**src/rtl/slot_fifo_arbiter_pkg.sv**
```systemverilog
// Shared types and constants for the slot-to-FIFO packet arbiter.
package slot_fifo_arbiter_pkg;

  localparam int unsigned WORD_W    = 32;
  localparam int unsigned BYTE_W    = 8;
  localparam int unsigned SLOT_W    = 3;
  localparam int unsigned PKT_BYTES = 5;

  localparam logic [BYTE_W-1:0] HDR_MARKER = 8'h80;

  // Each non-idle state names the next data byte to emit.
  typedef enum logic [2:0] {
    ST_IDLE = 3'd0,
    ST_B0   = 3'd1,
    ST_B1   = 3'd2,
    ST_B2   = 3'd3,
    ST_B3   = 3'd4
  } state_e;

  typedef struct packed {
    logic [BYTE_W-1:0] data;
    logic              write;
  } fifo_wr_t;

  function automatic logic [BYTE_W-1:0] word_byte(input logic [WORD_W-1:0] w,
                                                  input logic [1:0]        sel);
    return w[BYTE_W*sel +: BYTE_W];
  endfunction

endpackage

```
**src/rtl/slot_fifo_arbiter_if.sv**
```systemverilog
// Slot request/word bus plus FIFO write port and status seen by the arbiter.
interface slot_fifo_arbiter_if #(
  parameter int unsigned N_SLOTS = 8,
  parameter int unsigned ADDR_W  = 11
);
  logic                   enable;
  logic [N_SLOTS-1:0]     slot_req;
  logic [32*N_SLOTS-1:0]  slot_word;
  logic [N_SLOTS-1:0]     slot_ack;
  logic [7:0]             fifo_data;
  logic                   fifo_write;
  logic [ADDR_W-1:0]      fifo_addr_in;
  logic [ADDR_W-1:0]      fifo_addr_out;
  logic                   busy;
  logic [2:0]             cur_slot;
  logic [31:0]            word_count;

  modport master (
    output enable, slot_req, slot_word, fifo_addr_in, fifo_addr_out,
    input  slot_ack, fifo_data, fifo_write, busy, cur_slot, word_count
  );

  modport slave (
    input  enable, slot_req, slot_word, fifo_addr_in, fifo_addr_out,
    output slot_ack, fifo_data, fifo_write, busy, cur_slot, word_count
  );
endinterface

```
**src/rtl/slot_fifo_arbiter_rr.sv**
```systemverilog
// Combinational round-robin select: first requester at or after ptr_i, ascending with wrap.
module rr_arbiter
  import slot_fifo_arbiter_pkg::*;
#(
  parameter int unsigned N = 8
) (
  input  logic [N-1:0]      req_i,
  input  logic [SLOT_W-1:0] ptr_i,
  output logic [N-1:0]      gnt_o,
  output logic [SLOT_W-1:0] idx_o,
  output logic              any_o
);

  logic [2*N-1:0]    req2;
  logic [N-1:0]      rot;
  logic [SLOT_W-1:0] off;
  logic [SLOT_W:0]   sum;

  // Rotate so the pointer slot sits at bit 0, find the first set bit, rotate back.
  always_comb begin
    req2 = {req_i, req_i};
    rot  = N'(req2 >> ptr_i);
    off  = '0;
    for (int k = int'(N) - 1; k >= 0; k--) begin
      if (rot[k]) off = SLOT_W'(k);
    end
    sum = {1'b0, ptr_i} + {1'b0, off};
    if (32'(sum) >= N) idx_o = SLOT_W'(32'(sum) - N);
    else               idx_o = SLOT_W'(sum);
    any_o = |req_i;
    gnt_o = any_o ? (N'(1) << idx_o) : '0;
  end

endmodule

```
**src/rtl/slot_fifo_arbiter.sv**
```systemverilog
// Grants slot sources round-robin and serialises each 32-bit word as a 5-byte FIFO packet.
module slot_fifo_arbiter
  import slot_fifo_arbiter_pkg::*;
#(
  parameter int unsigned N_SLOTS = 8,
  parameter int unsigned ADDR_W  = 11,
  parameter int unsigned PTR_LAG = 2
) (
  input logic                clk,
  input logic                reset,
  slot_fifo_arbiter_if.slave bus
);

  localparam int unsigned SPACE_NEED = PKT_BYTES + PTR_LAG;

  state_e              state_q, state_d;
  fifo_wr_t            fifo_q, fifo_d;
  logic [N_SLOTS-1:0]  ack_q, ack_d;
  logic [SLOT_W-1:0]   cur_q, cur_d;
  logic [SLOT_W-1:0]   rr_q, rr_d;
  logic [WORD_W-1:0]   word_q, word_d;
  logic [WORD_W-1:0]   cnt_q, cnt_d;
  logic                busy_q, busy_d;

  logic [ADDR_W-1:0]   used;
  logic [ADDR_W-1:0]   free;
  logic                space_ok;
  logic                grant;

  logic [N_SLOTS-1:0]  win_gnt;
  logic [SLOT_W-1:0]   win_idx;
  logic                win_any;

  rr_arbiter #(.N(N_SLOTS)) u_rr (
    .req_i (bus.slot_req),
    .ptr_i (rr_q),
    .gnt_o (win_gnt),
    .idx_o (win_idx),
    .any_o (win_any)
  );

  // Modular pointer difference; free = depth-1-used is the bitwise complement of used.
  always_comb begin
    used     = bus.fifo_addr_in - bus.fifo_addr_out;
    free     = ~used;
    space_ok = (32'(free) >= 32'(SPACE_NEED));
    grant    = bus.enable & space_ok & win_any;
  end

  always_comb begin
    state_d     = state_q;
    fifo_d      = '0;
    ack_d       = '0;
    cur_d       = cur_q;
    rr_d        = rr_q;
    word_d      = word_q;
    cnt_d       = cnt_q;

    unique case (state_q)
      ST_IDLE: begin
        if (grant) begin
          word_d       = WORD_W'(bus.slot_word >> (WORD_W * win_idx));
          ack_d        = win_gnt;
          cur_d        = win_idx;
          rr_d         = (32'(win_idx) + 32'd1 >= N_SLOTS) ? '0 : win_idx + SLOT_W'(1);
          fifo_d.data  = HDR_MARKER | BYTE_W'(win_idx);
          fifo_d.write = 1'b1;
          state_d      = ST_B0;
        end
      end
      ST_B0: begin
        fifo_d  = '{data: word_byte(word_q, 2'd0), write: 1'b1};
        state_d = ST_B1;
      end
      ST_B1: begin
        fifo_d  = '{data: word_byte(word_q, 2'd1), write: 1'b1};
        state_d = ST_B2;
      end
      ST_B2: begin
        fifo_d  = '{data: word_byte(word_q, 2'd2), write: 1'b1};
        state_d = ST_B3;
      end
      ST_B3: begin
        fifo_d  = '{data: word_byte(word_q, 2'd3), write: 1'b1};
        cnt_d   = cnt_q + WORD_W'(1);
        state_d = ST_IDLE;
      end
      default: state_d = ST_IDLE;
    endcase

    busy_d = (state_d != ST_IDLE);
  end

  always_ff @(posedge clk) begin
    if (!reset) begin
      state_q <= ST_IDLE;
      fifo_q  <= '0;
      ack_q   <= '0;
      cur_q   <= '0;
      rr_q    <= '0;
      word_q  <= '0;
      cnt_q   <= '0;
      busy_q  <= 1'b0;
    end else begin
      state_q <= state_d;
      fifo_q  <= fifo_d;
      ack_q   <= ack_d;
      cur_q   <= cur_d;
      rr_q    <= rr_d;
      word_q  <= word_d;
      cnt_q   <= cnt_d;
      busy_q  <= busy_d;
    end
  end

  assign bus.fifo_data  = fifo_q.data;
  assign bus.fifo_write = fifo_q.write;
  assign bus.slot_ack   = ack_q;
  assign bus.cur_slot   = cur_q;
  assign bus.word_count = cnt_q;
  assign bus.busy       = busy_q;

endmodule

```
**src/flat_wrapper.sv**
```systemverilog
// flat-port wrapper written by rule: the top's interface ports become plain ports
module slot_fifo_arbiter_flat import slot_fifo_arbiter_pkg::*;
#(
  parameter int unsigned N_SLOTS = 8,
  parameter int unsigned ADDR_W  = 11,
  parameter int unsigned PTR_LAG = 2
)
  (clk, reset, bus_enable, bus_slot_req, bus_slot_word, bus_fifo_addr_in, bus_fifo_addr_out, bus_slot_ack, bus_fifo_data, bus_fifo_write, bus_busy, bus_cur_slot, bus_word_count);
  slot_fifo_arbiter_if #(.N_SLOTS(N_SLOTS), .ADDR_W(ADDR_W)) bus_i ();
  input logic clk;
  input logic reset;
  input wire logic [$bits(bus_i.enable)-1:0] bus_enable;
  input wire logic [$bits(bus_i.slot_req)-1:0] bus_slot_req;
  input wire logic [$bits(bus_i.slot_word)-1:0] bus_slot_word;
  input wire logic [$bits(bus_i.fifo_addr_in)-1:0] bus_fifo_addr_in;
  input wire logic [$bits(bus_i.fifo_addr_out)-1:0] bus_fifo_addr_out;
  output wire logic [$bits(bus_i.slot_ack)-1:0] bus_slot_ack;
  output wire logic [$bits(bus_i.fifo_data)-1:0] bus_fifo_data;
  output wire logic [$bits(bus_i.fifo_write)-1:0] bus_fifo_write;
  output wire logic [$bits(bus_i.busy)-1:0] bus_busy;
  output wire logic [$bits(bus_i.cur_slot)-1:0] bus_cur_slot;
  output wire logic [$bits(bus_i.word_count)-1:0] bus_word_count;
  assign bus_i.enable = bus_enable;
  assign bus_i.slot_req = bus_slot_req;
  assign bus_i.slot_word = bus_slot_word;
  assign bus_i.fifo_addr_in = bus_fifo_addr_in;
  assign bus_i.fifo_addr_out = bus_fifo_addr_out;
  assign bus_slot_ack = bus_i.slot_ack;
  assign bus_fifo_data = bus_i.fifo_data;
  assign bus_fifo_write = bus_i.fifo_write;
  assign bus_busy = bus_i.busy;
  assign bus_cur_slot = bus_i.cur_slot;
  assign bus_word_count = bus_i.word_count;
  slot_fifo_arbiter #(.N_SLOTS(N_SLOTS), .ADDR_W(ADDR_W), .PTR_LAG(PTR_LAG)) u_core (.clk(clk), .reset(reset), .bus(bus_i));
endmodule
```
**config.mk**
```make
export PLATFORM = ihp-sg13g2
export DESIGN_NAME = slot_fifo_arbiter_flat
export DESIGN_NICKNAME = d
export VERILOG_FILES = /design/src/rtl/slot_fifo_arbiter_pkg.sv /design/src/rtl/slot_fifo_arbiter_if.sv /design/src/rtl/slot_fifo_arbiter_rr.sv /design/src/rtl/slot_fifo_arbiter.sv /design/src/flat_wrapper.sv
export SDC_FILE = /design/constraint.sdc
export NUM_CORES = 1
export LEC_CHECK = 0
export BUFFER_PORTS_ARGS = -buffer_cell sg13g2_buf_1
export CELL_PAD_IN_SITES_DETAIL_PLACEMENT = 1
export CELL_PAD_IN_SITES_GLOBAL_PLACEMENT = 1
export CORE_ASPECT_RATIO = 1.5
export CORE_MARGIN = 35
export CORE_UTILIZATION = 38
export CTS_BUF_LIST = sg13g2_buf_16
export CTS_CLUSTER_SIZE = 5
export DETAILED_ROUTE_END_ITERATION = 6
export GPL_TIMING_DRIVEN = 0
export MAX_ROUTING_LAYER = Metal4
export PLACE_DENSITY_LB_ADDON = 0.1
export SLEW_MARGIN = 20
export SYNTH_ARGS = -nofsm -noshare
export SYNTH_HDL_FRONTEND = slang
export SYNTH_SLANG_ARGS = --single-unit
```
**constraint.sdc**
```tcl
create_clock -name clk -period 2.2 [get_ports clk]
set_input_delay 0.44 -clock clk [delete_from_list [all_inputs] [get_ports clk]]
set_output_delay 0.44 -clock clk [all_outputs]
set_load 0.02 [all_outputs]
```
**ihp-sg13g2_excerpts/config.mk**
```make
# Some lines of ihp-sg13g2/config.mk
# The design's config.mk overrides what is set with ?=.
export DONT_USE_CELLS += \
sg13g2_lgcp_1 \
sg13g2_sighold \
sg13g2_slgcp_1 \
sg13g2_dfrbp_2
export IO_PLACER_V ?= Metal2
export IO_PLACER_H ?= Metal3
export MIN_ROUTING_LAYER    ?= Metal2
export MAX_ROUTING_LAYER    ?= Metal5
```
**ihp-sg13g2_excerpts/tech.lef**
```lef
# Some lines of ihp-sg13g2/lef/sg13g2_tech.lef
LAYER Metal1
  TYPE ROUTING ;
  DIRECTION HORIZONTAL ;
  PITCH 0.42 ;
  WIDTH 0.16 ;
END Metal1
LAYER Metal2
  TYPE ROUTING ;
  DIRECTION VERTICAL ;
  PITCH 0.48 ;
  WIDTH 0.20 ;
END Metal2
LAYER Metal3
  TYPE ROUTING ;
  DIRECTION HORIZONTAL ;
  PITCH 0.42 ;
  WIDTH 0.20 ;
END Metal3
LAYER Metal4
  TYPE ROUTING ;
  DIRECTION VERTICAL ;
  PITCH 0.48 ;
  WIDTH 0.20 ;
END Metal4
LAYER Metal5
  TYPE ROUTING ;
  DIRECTION HORIZONTAL ;
  PITCH 0.42 ;
  WIDTH 0.20 ;
END Metal5
# Some lines of ihp-sg13g2/lef/sg13g2_stdcell.lef
SITE CoreSite
  CLASS CORE ;
  SIZE 0.48 BY 3.78 ;
END CoreSite
```
**ihp-sg13g2_excerpts/setRC.tcl**
```tcl
# Some lines of ihp-sg13g2/setRC.tcl
# Resistance in kohm and capacitance in pF, per um of wire. Final timing uses extracted values instead.
set_layer_rc -layer Metal2 -resistance 2.53519E-03 -capacitance 1.69121E-04
set_layer_rc -layer Metal3 -resistance 1.54329E-03 -capacitance 1.82832E-04
set_layer_rc -layer Metal4 -resistance 6.31424E-04 -capacitance 1.66454E-04
set_layer_rc -layer Metal5 -resistance 6.84051E-04 -capacitance 8.57431E-05
set_wire_rc -signal -resistance 2.07259E-03 -capacitance 1.73072E-04
set_wire_rc -clock -resistance 2.48603E-03 -capacitance 1.44812E-04
```
**ihp-sg13g2_excerpts/cells.lib**
```liberty
/* Parts of the Liberty data used for synthesis and timing (excerpt, values as in the source). It
   holds, for a selection of cell families, the type with the most instances after synthesis. Some
   cells of the worst setup path after layout are included. Delay tables are given for some arcs of
   that path. Of an arc's conditions, only those that set its delay on the path are kept. Other
   cells, attributes and tables are omitted. */
/* ihp-sg13g2/lib/sg13g2_stdcell_typ_1p20V_25C.lib */
library (sg13g2_stdcell_typ_1p20V_25C) {
  delay_model : table_lookup;
  capacitive_load_unit (1,pf);
  leakage_power_unit : "1pW";
  time_unit : "1ns";
  voltage_unit : "1V";
  input_threshold_pct_fall : 50;
  input_threshold_pct_rise : 50;
  nom_temperature : 25;
  nom_voltage : 1.2;
  output_threshold_pct_fall : 50;
  output_threshold_pct_rise : 50;
  slew_lower_threshold_pct_fall : 20;
  slew_lower_threshold_pct_rise : 20;
  slew_upper_threshold_pct_fall : 80;
  slew_upper_threshold_pct_rise : 80;
  operating_conditions (sg13g2_stdcell_typ_1p20V_25C) {
    process : 1;
    temperature : 25;
    voltage : 1.2;
  }
  lu_table_template (TIMING_DELAY_7x7ds1) {
    variable_1 : input_net_transition;
    variable_2 : total_output_net_capacitance;
  }
  cell (sg13g2_a221oi_1) {
    area : 14.5152;
    pin (Y) {
      direction : "output";
      function : "!((A1*A2)+(B1*B2)+C1)";
      timing () {
        related_pin : "A1";
        timing_sense : negative_unate;
        timing_type : combinational;
        when : "(A2 * B1 * !B2 * !C1)";
        cell_rise (TIMING_DELAY_7x7ds1) {
          index_1 ("0.0186, 0.0966, 0.174, 0.3294, 0.6408, 1.263, 2.5074");
          index_2 ("0.001, 0.0234, 0.039, 0.0648, 0.108, 0.18, 0.3");
          values ( \
            "0.10679, 0.30735, 0.444921, 0.671691, 1.05128, 1.68375, 2.7378", \
            "0.135137, 0.3378, 0.475713, 0.703604, 1.08316, 1.71695, 2.77014", \
            "0.154811, 0.360753, 0.498959, 0.72667, 1.1073, 1.73988, 2.79421", \
            "0.183059, 0.401952, 0.541986, 0.770378, 1.15091, 1.784, 2.83895", \
            "0.219355, 0.471195, 0.61993, 0.854234, 1.2376, 1.87153, 2.92674", \
            "0.256057, 0.574737, 0.74316, 0.998888, 1.39894, 2.04265, 3.09675", \
            "0.29415, 0.717137, 0.92849, 1.22462, 1.67253, 2.3567, 3.43885" \
          );
        }
      }
    }
    pin (A1) {
      direction : "input";
      capacitance : 0.00296655;
      rise_capacitance : 0.00294125;
      fall_capacitance : 0.00299185;
    }
    pin (A2) {
      direction : "input";
      capacitance : 0.00300247;
      rise_capacitance : 0.00305076;
      fall_capacitance : 0.00295419;
    }
    pin (B1) {
      direction : "input";
      capacitance : 0.00292453;
      rise_capacitance : 0.00291621;
      fall_capacitance : 0.00293285;
    }
    pin (B2) {
      direction : "input";
      capacitance : 0.00302059;
      rise_capacitance : 0.00308525;
      fall_capacitance : 0.00295594;
    }
    pin (C1) {
      direction : "input";
      capacitance : 0.0028559;
      rise_capacitance : 0.00293337;
      fall_capacitance : 0.00277843;
    }
  }
  cell (sg13g2_and3_1) {
    area : 12.7008;
    cell_leakage_power : 146.662;
    pin (X) {
      direction : "output";
      function : "(A*B*C)";
    }
    pin (A) {
      direction : "input";
      capacitance : 0.00253572;
      rise_capacitance : 0.0025286;
      fall_capacitance : 0.00254283;
    }
    pin (B) {
      direction : "input";
      capacitance : 0.00251441;
      rise_capacitance : 0.00255653;
      fall_capacitance : 0.00247229;
    }
    pin (C) {
      direction : "input";
      capacitance : 0.00252248;
      rise_capacitance : 0.00257661;
      fall_capacitance : 0.00246835;
    }
  }
  cell (sg13g2_buf_1) {
    area : 7.2576;
    cell_leakage_power : 110.317;
    pin (X) {
      direction : "output";
      function : "A";
    }
    pin (A) {
      direction : "input";
      capacitance : 0.00226339;
      rise_capacitance : 0.00229273;
      fall_capacitance : 0.00223405;
    }
  }
  cell (sg13g2_buf_8) {
    area : 23.5872;
    pin (X) {
      direction : "output";
      function : "A";
      timing () {
        related_pin : "A";
        timing_sense : positive_unate;
        timing_type : combinational;
        cell_fall (TIMING_DELAY_7x7ds1) {
          index_1 ("0.0186, 0.0966, 0.174, 0.3294, 0.6408, 1.263, 2.5074");
          index_2 ("0.001, 0.1872, 0.312, 0.5184, 0.864, 1.44, 2.4");
          values ( \
            "0.0630408, 0.128584, 0.164302, 0.222447, 0.319423, 0.480942, 0.749679", \
            "0.100198, 0.166951, 0.202729, 0.260967, 0.357986, 0.519298, 0.787991", \
            "0.124937, 0.193854, 0.229647, 0.287936, 0.384826, 0.546217, 0.814808", \
            "0.160674, 0.234479, 0.270332, 0.328381, 0.425315, 0.58644, 0.855168", \
            "0.209615, 0.292884, 0.329405, 0.386781, 0.483137, 0.643491, 0.912004", \
            "0.270826, 0.368124, 0.405768, 0.465241, 0.5607, 0.720198, 0.98756", \
            "0.347584, 0.465706, 0.509064, 0.569767, 0.666411, 0.82741, 1.09411" \
          );
        }
      }
    }
    pin (A) {
      direction : "input";
      capacitance : 0.00856578;
      rise_capacitance : 0.00870885;
      fall_capacitance : 0.00842272;
    }
  }
  cell (sg13g2_nand2_1) {
    area : 7.2576;
    cell_leakage_power : 81.2456;
    pin (Y) {
      direction : "output";
      function : "!(A*B)";
    }
    pin (A) {
      direction : "input";
      capacitance : 0.00288593;
      rise_capacitance : 0.00292764;
      fall_capacitance : 0.00284422;
    }
    pin (B) {
      direction : "input";
      capacitance : 0.00297812;
      rise_capacitance : 0.00309603;
      fall_capacitance : 0.0028602;
    }
  }
  cell (sg13g2_nor2_1) {
    area : 7.2576;
    cell_leakage_power : 82.9235;
    pin (Y) {
      direction : "output";
      function : "!(A+B)";
    }
    pin (A) {
      direction : "input";
      capacitance : 0.00304068;
      rise_capacitance : 0.00301218;
      fall_capacitance : 0.00306918;
    }
    pin (B) {
      direction : "input";
      capacitance : 0.00291906;
      rise_capacitance : 0.00299277;
      fall_capacitance : 0.00284534;
    }
  }
  cell (sg13g2_nor4_2) {
    area : 21.7728;
    pin (Y) {
      direction : "output";
      function : "!(A+B+C+D)";
      timing () {
        related_pin : "B";
        timing_sense : negative_unate;
        timing_type : combinational;
        cell_rise (TIMING_DELAY_7x7ds1) {
          index_1 ("0.0186, 0.0966, 0.174, 0.3294, 0.6408, 1.263, 2.5074");
          index_2 ("0.001, 0.0468, 0.078, 0.1296, 0.216, 0.36, 0.6");
          values ( \
            "0.106402, 0.381209, 0.565723, 0.870422, 1.38039, 2.23012, 3.64633", \
            "0.131772, 0.407908, 0.592791, 0.898184, 1.40872, 2.25888, 3.6756", \
            "0.148284, 0.429142, 0.614416, 0.91995, 1.43094, 2.28123, 3.69725", \
            "0.171035, 0.469407, 0.655678, 0.961455, 1.47611, 2.32276, 3.73989", \
            "0.198486, 0.541047, 0.735455, 1.04524, 1.55715, 2.40812, 3.82583", \
            "0.229612, 0.652975, 0.869757, 1.19948, 1.724, 2.5772, 3.99471", \
            "0.283305, 0.82364, 1.08197, 1.45514, 2.02385, 2.90841, 4.33699" \
          );
        }
      }
    }
    pin (A) {
      direction : "input";
      capacitance : 0.00575888;
      rise_capacitance : 0.00569235;
      fall_capacitance : 0.0058254;
    }
    pin (B) {
      direction : "input";
      capacitance : 0.00571716;
      rise_capacitance : 0.00569981;
      fall_capacitance : 0.0057345;
    }
    pin (C) {
      direction : "input";
      capacitance : 0.00567206;
      rise_capacitance : 0.00570015;
      fall_capacitance : 0.00564397;
    }
    pin (D) {
      direction : "input";
      capacitance : 0.00553397;
      rise_capacitance : 0.00571868;
      fall_capacitance : 0.00534926;
    }
  }
}
```
Yosys cells after proc, flatten, opt, wreduce, memory -nomap -nowiden
Cells that the tools add are included.
{ "op_classes": {"n_addsub": 6, "order_cmp": 3, "eq_ne": 4, "shifts": 3, "n_mux": 14, "bitwise": 3, "reduce_logical": 5} }
{ "ops": {"columns": ["cell", "count"], "rows": [
  ["256-bit by 8-bit right shift with 32-bit output", 1],
  ["9-bit case mux with 5 select lines", 1],
  ["3-bit 2-to-1 mux", 11],
  ["32-bit by 1-bit adder with 32-bit output (second input constant)", 1],
  ["32-bit by 4-bit >= comparator with 1-bit output (second input constant)", 1],
  ["16-bit by 3-bit right shift with 8-bit output", 1],
  ["3-bit case mux with 4 select lines", 1],
  ["11-bit by 3-bit >= comparator with 1-bit output (second input constant)", 1],
  ["11-bit NOT", 1],
  ["11-bit subtractor", 1],
  ["9-bit 2-to-1 mux", 1],
  ["8-bit OR reduction", 1],
  ["1-bit by 3-bit left shift with 8-bit output (first input constant)", 1],
  ["3-bit by 2-bit equality test with 1-bit output (second input constant)", 2],
  ["3-bit by 1-bit adder with 4-bit output (second input constant)", 1],
  ["3-bit by 3-bit adder with 4-bit output", 1],
  ["4-bit >= comparator (second input constant)", 1],
  ["4-bit AND reduction", 1],
  ["3-bit by 1-bit adder with 3-bit output (second input constant)", 1],
  ["3-bit by 1-bit equality test with 1-bit output (second input constant)", 1],
  ["3-bit equality test (second input constant)", 1],
  ["3-bit zero test", 1],
  ["3-bit nonzero test", 1],
  ["3-bit by 1-bit subtractor with 3-bit output (second input constant)", 1],
  ["2 further kinds", 3]
]} }
{ "totals": {"reg_bits": 91, "inputBits": 289} }

Logic depth before layout (Yosys ltp)
{ "depth": {"depth_word": 15, "mapped_depth": 16, "ltp_nobuf": 9} }

By module
Synthesis repeated with hierarchy kept, for this count alone.
{ "unflattened": {"cells_unflattened": 831, "hier_area_um2": 13997.5} }
{ "by_module_without_submodules": {"columns": ["module", "instances", "cells_per_inst", "area_each_um2", "seq_area_each_um2"], "rows": [
  ["slot_fifo_arbiter", 1, 659, 11947.5, 4458.0],
  ["rr_arbiter", 1, 172, 2050.0, 0.0]
]} }

Least setup slack after synthesis
No wires, ideal clock.
{ "synth_timing": {"path_type": "input to register", "from": "input port bus_slot_req[5]", "to": "register u_core.word_q[24]", "arrival_ns": 2.054, "t_required_ns": 2.062, "path_slack_ns": 0.008, "stages": 15, "cell_sequence": "buf_8 > or2_1 > buf_2 > mux4_1 > mux2_1 > buf_4 > and4_1 > nor4_2 > buf_8 > mux2_1 > buf_4 > buf_4 > o21ai_1 > nor4_2 > a221oi_1"} }
{ "synth_between": {"elab_chain_len": 13, "word_cells_on_any_way": 17, "classes_between": "2 x add/sub; 1 x order compare; 2 x shift; 9 x mux; 1 x bitwise; 2 x reduce/logical"} }
{ "synth_lines": {"columns": ["item", "line_no", "text"], "rows": [
  ["start, declared", "flat_wrapper.sv:13", "input wire logic [$bits(bus_i.slot_req)-1:0] bus_slot_req;"],
  ["16-bit by 3-bit right shift with 8-bit output", "slot_fifo_arbiter_rr.sv:22", "rot = N'(req2 >> ptr_i);"],
  ["3-bit 2-to-1 mux (8 in series)", "slot_fifo_arbiter_rr.sv:25", "if (rot[k]) off = SLOT_W'(k);"],
  ["3-bit by 3-bit adder with 4-bit output", "slot_fifo_arbiter_rr.sv:27", "sum = {1'b0, ptr_i} + {1'b0, off};"],
  ["4-bit >= comparator or 3-bit by 1-bit subtractor with 3-bit output (tied branches)", "slot_fifo_arbiter_rr.sv:28", "if (32'(sum) >= N) idx_o = SLOT_W'(32'(sum) - N);"],
  ["3-bit 2-to-1 mux", "slot_fifo_arbiter_rr.sv:28", null],
  ["256-bit by 8-bit right shift with 32-bit output", "slot_fifo_arbiter.sv:62", "word_d = WORD_W'(bus.slot_word >> (WORD_W * win_idx));"],
  ["end signal, assigned", "slot_fifo_arbiter.sv:110", "word_q <= word_d;"],
  ["end, declared", "slot_fifo_arbiter.sv:21", "logic [WORD_W-1:0] word_q, word_d;"]
]} }
Parallel ways exist; a longest one is shown, timed or not.
A chain may end at the register's enable or synchronous reset.

Final worst setup path
{ "layout_timing": {"from": "input port bus_slot_req[0]", "to": "register u_core.word_q[27]"} }
Same word-level chain as after synthesis.

The excerpt's cells in the synthesized netlist
{ "synth_cells_by_type": {"columns": ["cell", "count", "total_area_um2"], "rows": [
  ["nand2_1", 186, 1349.9],
  ["and3_1", 98, 1244.7],
  ["buf_1", 94, 682.2],
  ["nor2_1", 93, 675.0],
  ["a221oi_1", 69, 1001.5],
  ["buf_8", 24, 566.1],
  ["nor4_2", 12, 261.3],
  ["other types (29)", 945, 13827.2],
  ["all cells", 1521, 19607.8]
]} }

Cell delays on the worst setup path of the routed design
With extracted wires. A load is pins plus wire; the timer also models wire resistance, so a delay can differ from the table's value at that load.
{ "layout_launch": {"path_type": "input to register", "port_arrival_ns": 0.4400} }
{ "layout_arcs": {"columns": ["cell", "arc", "edges", "wire_delay_in_ns", "in_slew_ns", "fanout", "load_pF", "arc_delay_ns", "t_out_ns"], "rows": [
  ["buf_8", "A -> X", "fall -> fall", 0.0002, 0.0004, 3, 0.0314, 0.0649, 0.5050],
  ["buf_16", "A -> X", "fall -> fall", 0.0005, 0.0260, 8, 0.0424, 0.0739, 0.5794],
  ["nor2_2", "A -> Y", "fall -> rise", 0.0005, 0.0237, 4, 0.0204, 0.0992, 0.6791],
  ["buf_1", "A -> X", "rise -> rise", 0.0001, 0.0999, 1, 0.0053, 0.0966, 0.7758],
  ["mux4_1", "A2 -> X", "rise -> rise", 0.0001, 0.0337, 3, 0.0179, 0.2096, 0.9855],
  ["buf_4", "A -> X", "rise -> rise", 0.0002, 0.0916, 2, 0.0166, 0.1228, 1.1084],
  ["nand2_1", "B -> Y", "rise -> fall", 0.0004, 0.0359, 1, 0.0076, 0.0686, 1.1774],
  ["a221oi_1", "A1 -> Y", "fall -> rise", 0.0001, 0.0726, 2, 0.0135, 0.2392, 1.4166],
  ["nor4_2", "A -> Y", "rise -> fall", 0.0001, 0.2273, 1, 0.0138, 0.1191, 1.5358],
  ["buf_8", "A -> X", "fall -> fall", 0.0003, 0.0787, 6, 0.0477, 0.1081, 1.6442],
  ["xnor2_1", "B -> Y", "fall -> fall", 0.0010, 0.0339, 2, 0.0124, 0.1247, 1.7699],
  ["buf_8", "A -> X", "fall -> fall", 0.0001, 0.0926, 3, 0.0449, 0.1138, 1.8838],
  ["buf_1", "A -> X", "fall -> fall", 0.0004, 0.0333, 1, 0.0089, 0.0783, 1.9626],
  ["buf_8", "A -> X", "fall -> fall", 0.0000, 0.0366, 3, 0.0328, 0.0825, 2.0451],
  ["buf_8", "A -> X", "fall -> fall", 0.0010, 0.0276, 8, 0.0437, 0.0820, 2.1282],
  ["and3_1", "C -> X", "fall -> fall", 0.0011, 0.0310, 1, 0.0066, 0.0899, 2.2193],
  ["nor4_2", "B -> Y", "fall -> rise", 0.0001, 0.0320, 1, 0.0113, 0.1724, 2.3917],
  ["a221oi_1", "B1 -> Y", "rise -> fall", 0.0002, 0.1534, 1, 0.0032, 0.1033, 2.4952]
]} }
{ "layout_capture": {"arrival_ns": 2.4952, "t_required_ns": 2.2912, "path_slack_ns": -0.2040} }

==> results.yml <==
die:
  initial_core_util: 0.389
  nWellTaps: 0
  core-area_um2: 50400
  chip_height_um: 348
  ioPinCount: 342
  die-width_um: 255
  die_area_um2: 89000
  placementRows: 72
power_and_ir_drop:
  p_per_area_nw_per_um2: 600
  power_frac_clock: 0.098
  p_sw_frac: 0.406
  netsw_mw: 6.96
  leakage_nw: 1350
  power_mw: 17.2
  p_int_mw: 10.2
  share_seq_of_total_power: 0.163
  pwr-share-comb: 0.739
  peakVddDrop_mv: 12.1
timing:
  worst_pin_slew_ps: 297
  setup_slack_ps: -204
  highest_clock_rate_ghz: 0.416
  final-max-slew-violation-count: 0
  hold_violations: 0
  period_share: 1.09
  fin_setup_tns_ps: -5130
  report.final.setup_viol: 38
  grt_setup_unrepaired: "yes"
  worst_slew_margin_rel: 0.882
  drv_fanout: 1
  clock-skew-final_ps: 15.5
  finalWorstPathRequiredPeriod_ps: 2400
cells_and_area:
  fillerInstances: 3635
  area_growth_pct: 45.9
  post_route_cells_drive_above_1_share: 0.164
  net_count_of_the_finished_layout: 2474
  commonest_non_fill_non_tap_cell_in_the_layout: "buf_1"
  post_layout_nonfiller_instances: 2188
  layout.cells.most_common_list: "buf_1 (527), nand2_1 (184), and3_1 (92)"
  antenna-diode-count: 0
worst_setup_path:
  cpLargestDelayFamily: "buffers and inverters"
  critical_path.reg2reg.endpoint: "u_core.word_q[29]$_SDFFE_PN0P_"
  crit-reg2reg-launch: "u_core.rr_q[1]$_SDFFE_PN0P_"
  path_buf_inv: 9
  startpoint_type: "input pin"
  worst_path_largest_cell_delay_ps: 240
  r2r_setup_slack_ps: -150
  timing_worst_setup_path_type: "in2reg"
  worst_path_max_delay_cell: "a221oi_1"
  path_common_cell: "buf_8"
  worstPathRequired_ps: 2290
  cp_max_fo: 8
  crit_chain: "buf_8 > buf_16 > nor2_2 > buf_1 > mux4_1 > buf_4 > nand2_1 > a221oi_1 > nor4_2 > buf_8 > xnor2_1 > buf_8 > buf_1 > buf_8 > buf_8 > and3_1 > nor4_2 > a221oi_1"
  critical_path_data_arrival_time_ps: 2500
  endpoint_type_of_the_worst_setup_path: "flip-flop"
  worst_r2r_path_depth: 15
placement:
  placed_cells_incl_taps: 2088
  numPortBuffers: 331
  hpwlAfterDp_mm: 70.5
  gp_routability_congestion: 0.711
run_status:
  failed_checks: "fanout limit, setup timing"
  run_status: "complete, but fails checks"
clock_tree:
  later_pin_clock_latency_in_the_skew_report_ps: 230
  cts_buffers: 17
  tritoncts: "built"
  max-clock-path-buffers: 2
  htree_num_levels: 4
  clockRootBuffer: "buf_16"
  clock-sinks: 91
  cts_hold_repair.buffers: 0
  path_clk_slew_ps: 30
routing:
  antenna_violating_nets_post_route: 0
  via_per_inst: 6.73
  drt_first_pass_iters: 5
  drcViolationCount: 0
  drc_violation_total_after_the_first_tritonroute_iteration: 1294
  num_vias: 14700
  wire_per_inst_um: 39.8
  wirelength_mm: 87.1
worst_hold_path:
  holdPathEnd: "u_core.bus.cur_slot[2]$_SDFFE_PN0P_"
  worst_hold_path.num_cells: 2
  hp-class: "reg2reg"
  hold_path_startpoint: "u_core.bus.cur_slot[2]$_SDFFE_PN0P_"
global_route:
  grt_usage: 0.169
  groute.layer.metal4.usage: 0.0163
  grt_pass1_vias: 14500
  gr-max-usage-layer: "Metal2"
  grt_util_metal2: 0.330
  antenna_found_initial: 0
  grt_max_degree: 17
  grt_first_pass_wirelength_mm: 121
  metal3_usage: 0.162
  globalRoute.totalOverflow: 0
synthesis:
  synth_cells: 1521
  yosys_most_used_dff: "dfrbpq_1"
  synth-seq-cells: 91
  mappedNetlistArea_um2: 19600
  syn-mean-instance-area_um2: 12.9
  seq_area_frac_synth: 0.227
  yosys.cell_types.count: 36
  ys.warnings.count: 1
flow_run:
  drv.max_cap_violation_count: 0
## power by group through the flow
stage / Sequential, mW / Clock, mW / Combinational (mW)
6_report: 2.80 / 1.68 / 12.7
5_1_grt: 2.82 / 1.76 / 13.4
4_1_cts: 2.80 / 1.70 / 11.5
3_5_place_dp: 2.81 / 0 / 8.67
3_3_place_gp: 2.80 / 0 / 7.87
2_1_floorplan: 2.82 / 0 / 5.49
## repair_timing
action,in CTS,in global routing
setup endpoints to repair,53,51
pin swaps,95,78
gates cloned,0,0
gates resized for setup,373,95
setup buffers,65,36
## metal layers
| layer | vias to the layer above | routed length, um |
|---|---|---|
| Metal5 | - | 0 |
| Metal4 | 0 | 8500 |
| Metal3 | 876 | 32900 |
| Metal2 | 7051 | 45700 |
| Metal1 | 6799 | - |
## synthesized netlist by cell type, types with 9 or more instances
cell type / count / area, um^2
nand3b_1: 67 / 851
and2_1: 76 / 689
buf_4: 28 / 406
a21oi_1: 90 / 816
nor3_1: 12 / 109
nand4_1: 71 / 773
nor2_1: 93 / 675
buf_8: 24 / 566
nand3_1: 80 / 726
nand2b_1: 14 / 127
nor4_1: 67 / 729
buf_2: 43 / 390
a221oi_1: 69 / 1000
nor4_2: 12 / 261
nand2_1: 186 / 1350
or2_1: 9 / 81.6
dfrbpq_1: 91 / 4460
buf_1: 94 / 682
mux4_1: 19 / 724
inv_1: 52 / 283
and3_1: 98 / 1240
xor2_1: 20 / 290
nor2b_1: 45 / 408
o21ai_1: 78 / 708
xnor2_1: 19 / 276
a22oi_1: 10 / 108
mux2_1: 23 / 417
## worst reg2reg max path, stage delays in order (launching register included)
cell,delay [ps]
dfrbpq_2,210
buf_4,120
buf_1,100
mux4_1,280
buf_4,100
nand2_1,50
a221oi_1,130
nor4_2,220
buf_8,140
mux2_1,170
buf_8,100
buf_16,80
buf_16,70
o21ai_1,200
nor4_2,80
a221oi_1,150
## flip-flops by register name, summed over array words and instances (netlist names)
| signal | flops |
|---|---|
| u_core.bus.slot_ack | 8 |
| u_core.rr_q | 3 |
| u_core.bus.word_count | 32 |
| u_core.bus.cur_slot | 3 |
| u_core.bus.busy | 1 |
| u_core.state_q | 3 |
| u_core.word_q | 32 |
| u_core.bus.fifo_write | 1 |
| u_core.bus.fifo_data | 8 |
## per-stage QoR
| step | worst slack, ps | hold WS, ps | instance area (um^2) | util |
|---|---|---|---|---|
| 6_report | -204 | 298 | 28600 | 0.567 |
| 5_1_grt | -299 | 315 | 28600 | 0.567 |
| 4_1_cts | -105 | 303 | 27700 | 0.549 |
| 3_5_place_dp | -1540 | 296 | 23700 | 0.470 |
| 3_3_place_gp | -517 | 287 | 22700 | 0.449 |
| 2_1_floorplan | 8.08 | 284 | 20300 | - |
## area by class of cell
type	instances	area, um^2	share of cell area
plain buffers	170	2600	0.0909
flip-flops and latches	91	4460	0.156
tie cells	91	660	0.0231
clock buffers	17	771	0.0269
multi-input cells	1185	13500	0.472
clock inverters	5	27.2	0.000951
inverters	53	307	0.0107
repair buffers	576	6270	0.219
## worst max path at each step
| stage | slack [ps] | to | depth (start not counted) | start |
|---|---|---|---|---|
| floorplan | 8 | u_core.word_q[24]$_SDFFE_PN0P_ | 15 | bus_slot_req[5] |
| global placement | -520 | u_core.word_q[25]$_SDFFE_PN0P_ | 14 | bus_slot_req[5] |
| detailed placement | -1540 | u_core.word_q[16]$_SDFFE_PN0P_ | 20 | bus_slot_req[3] |
| CTS | -100 | u_core.word_q[20]$_SDFFE_PN0P_ | 18 | bus_slot_req[4] |
| global route | -300 | u_core.word_q[4]$_SDFFE_PN0P_ | 16 | u_core.rr_q[1]$_SDFFE_PN0P_ |
| finish | -200 | u_core.word_q[27]$_SDFFE_PN0P_ | 18 | bus_slot_req[0] |
## kinds of logic (layout without fill, tap and decap cells)
family,count (synthesis),in the layout,share of synthesized area
AO/OA/AOI/OAI,256,256,0.140
multiplexers,42,42,0.0582
other,1,91,0.000370
AND/OR/NAND/NOR,848,848,0.421
buffers and inverters,244,821,0.124
flip-flops,91,91,0.227
XOR/XNOR,39,39,0.0289
Note: power is estimated with default switching activity, not from simulation.
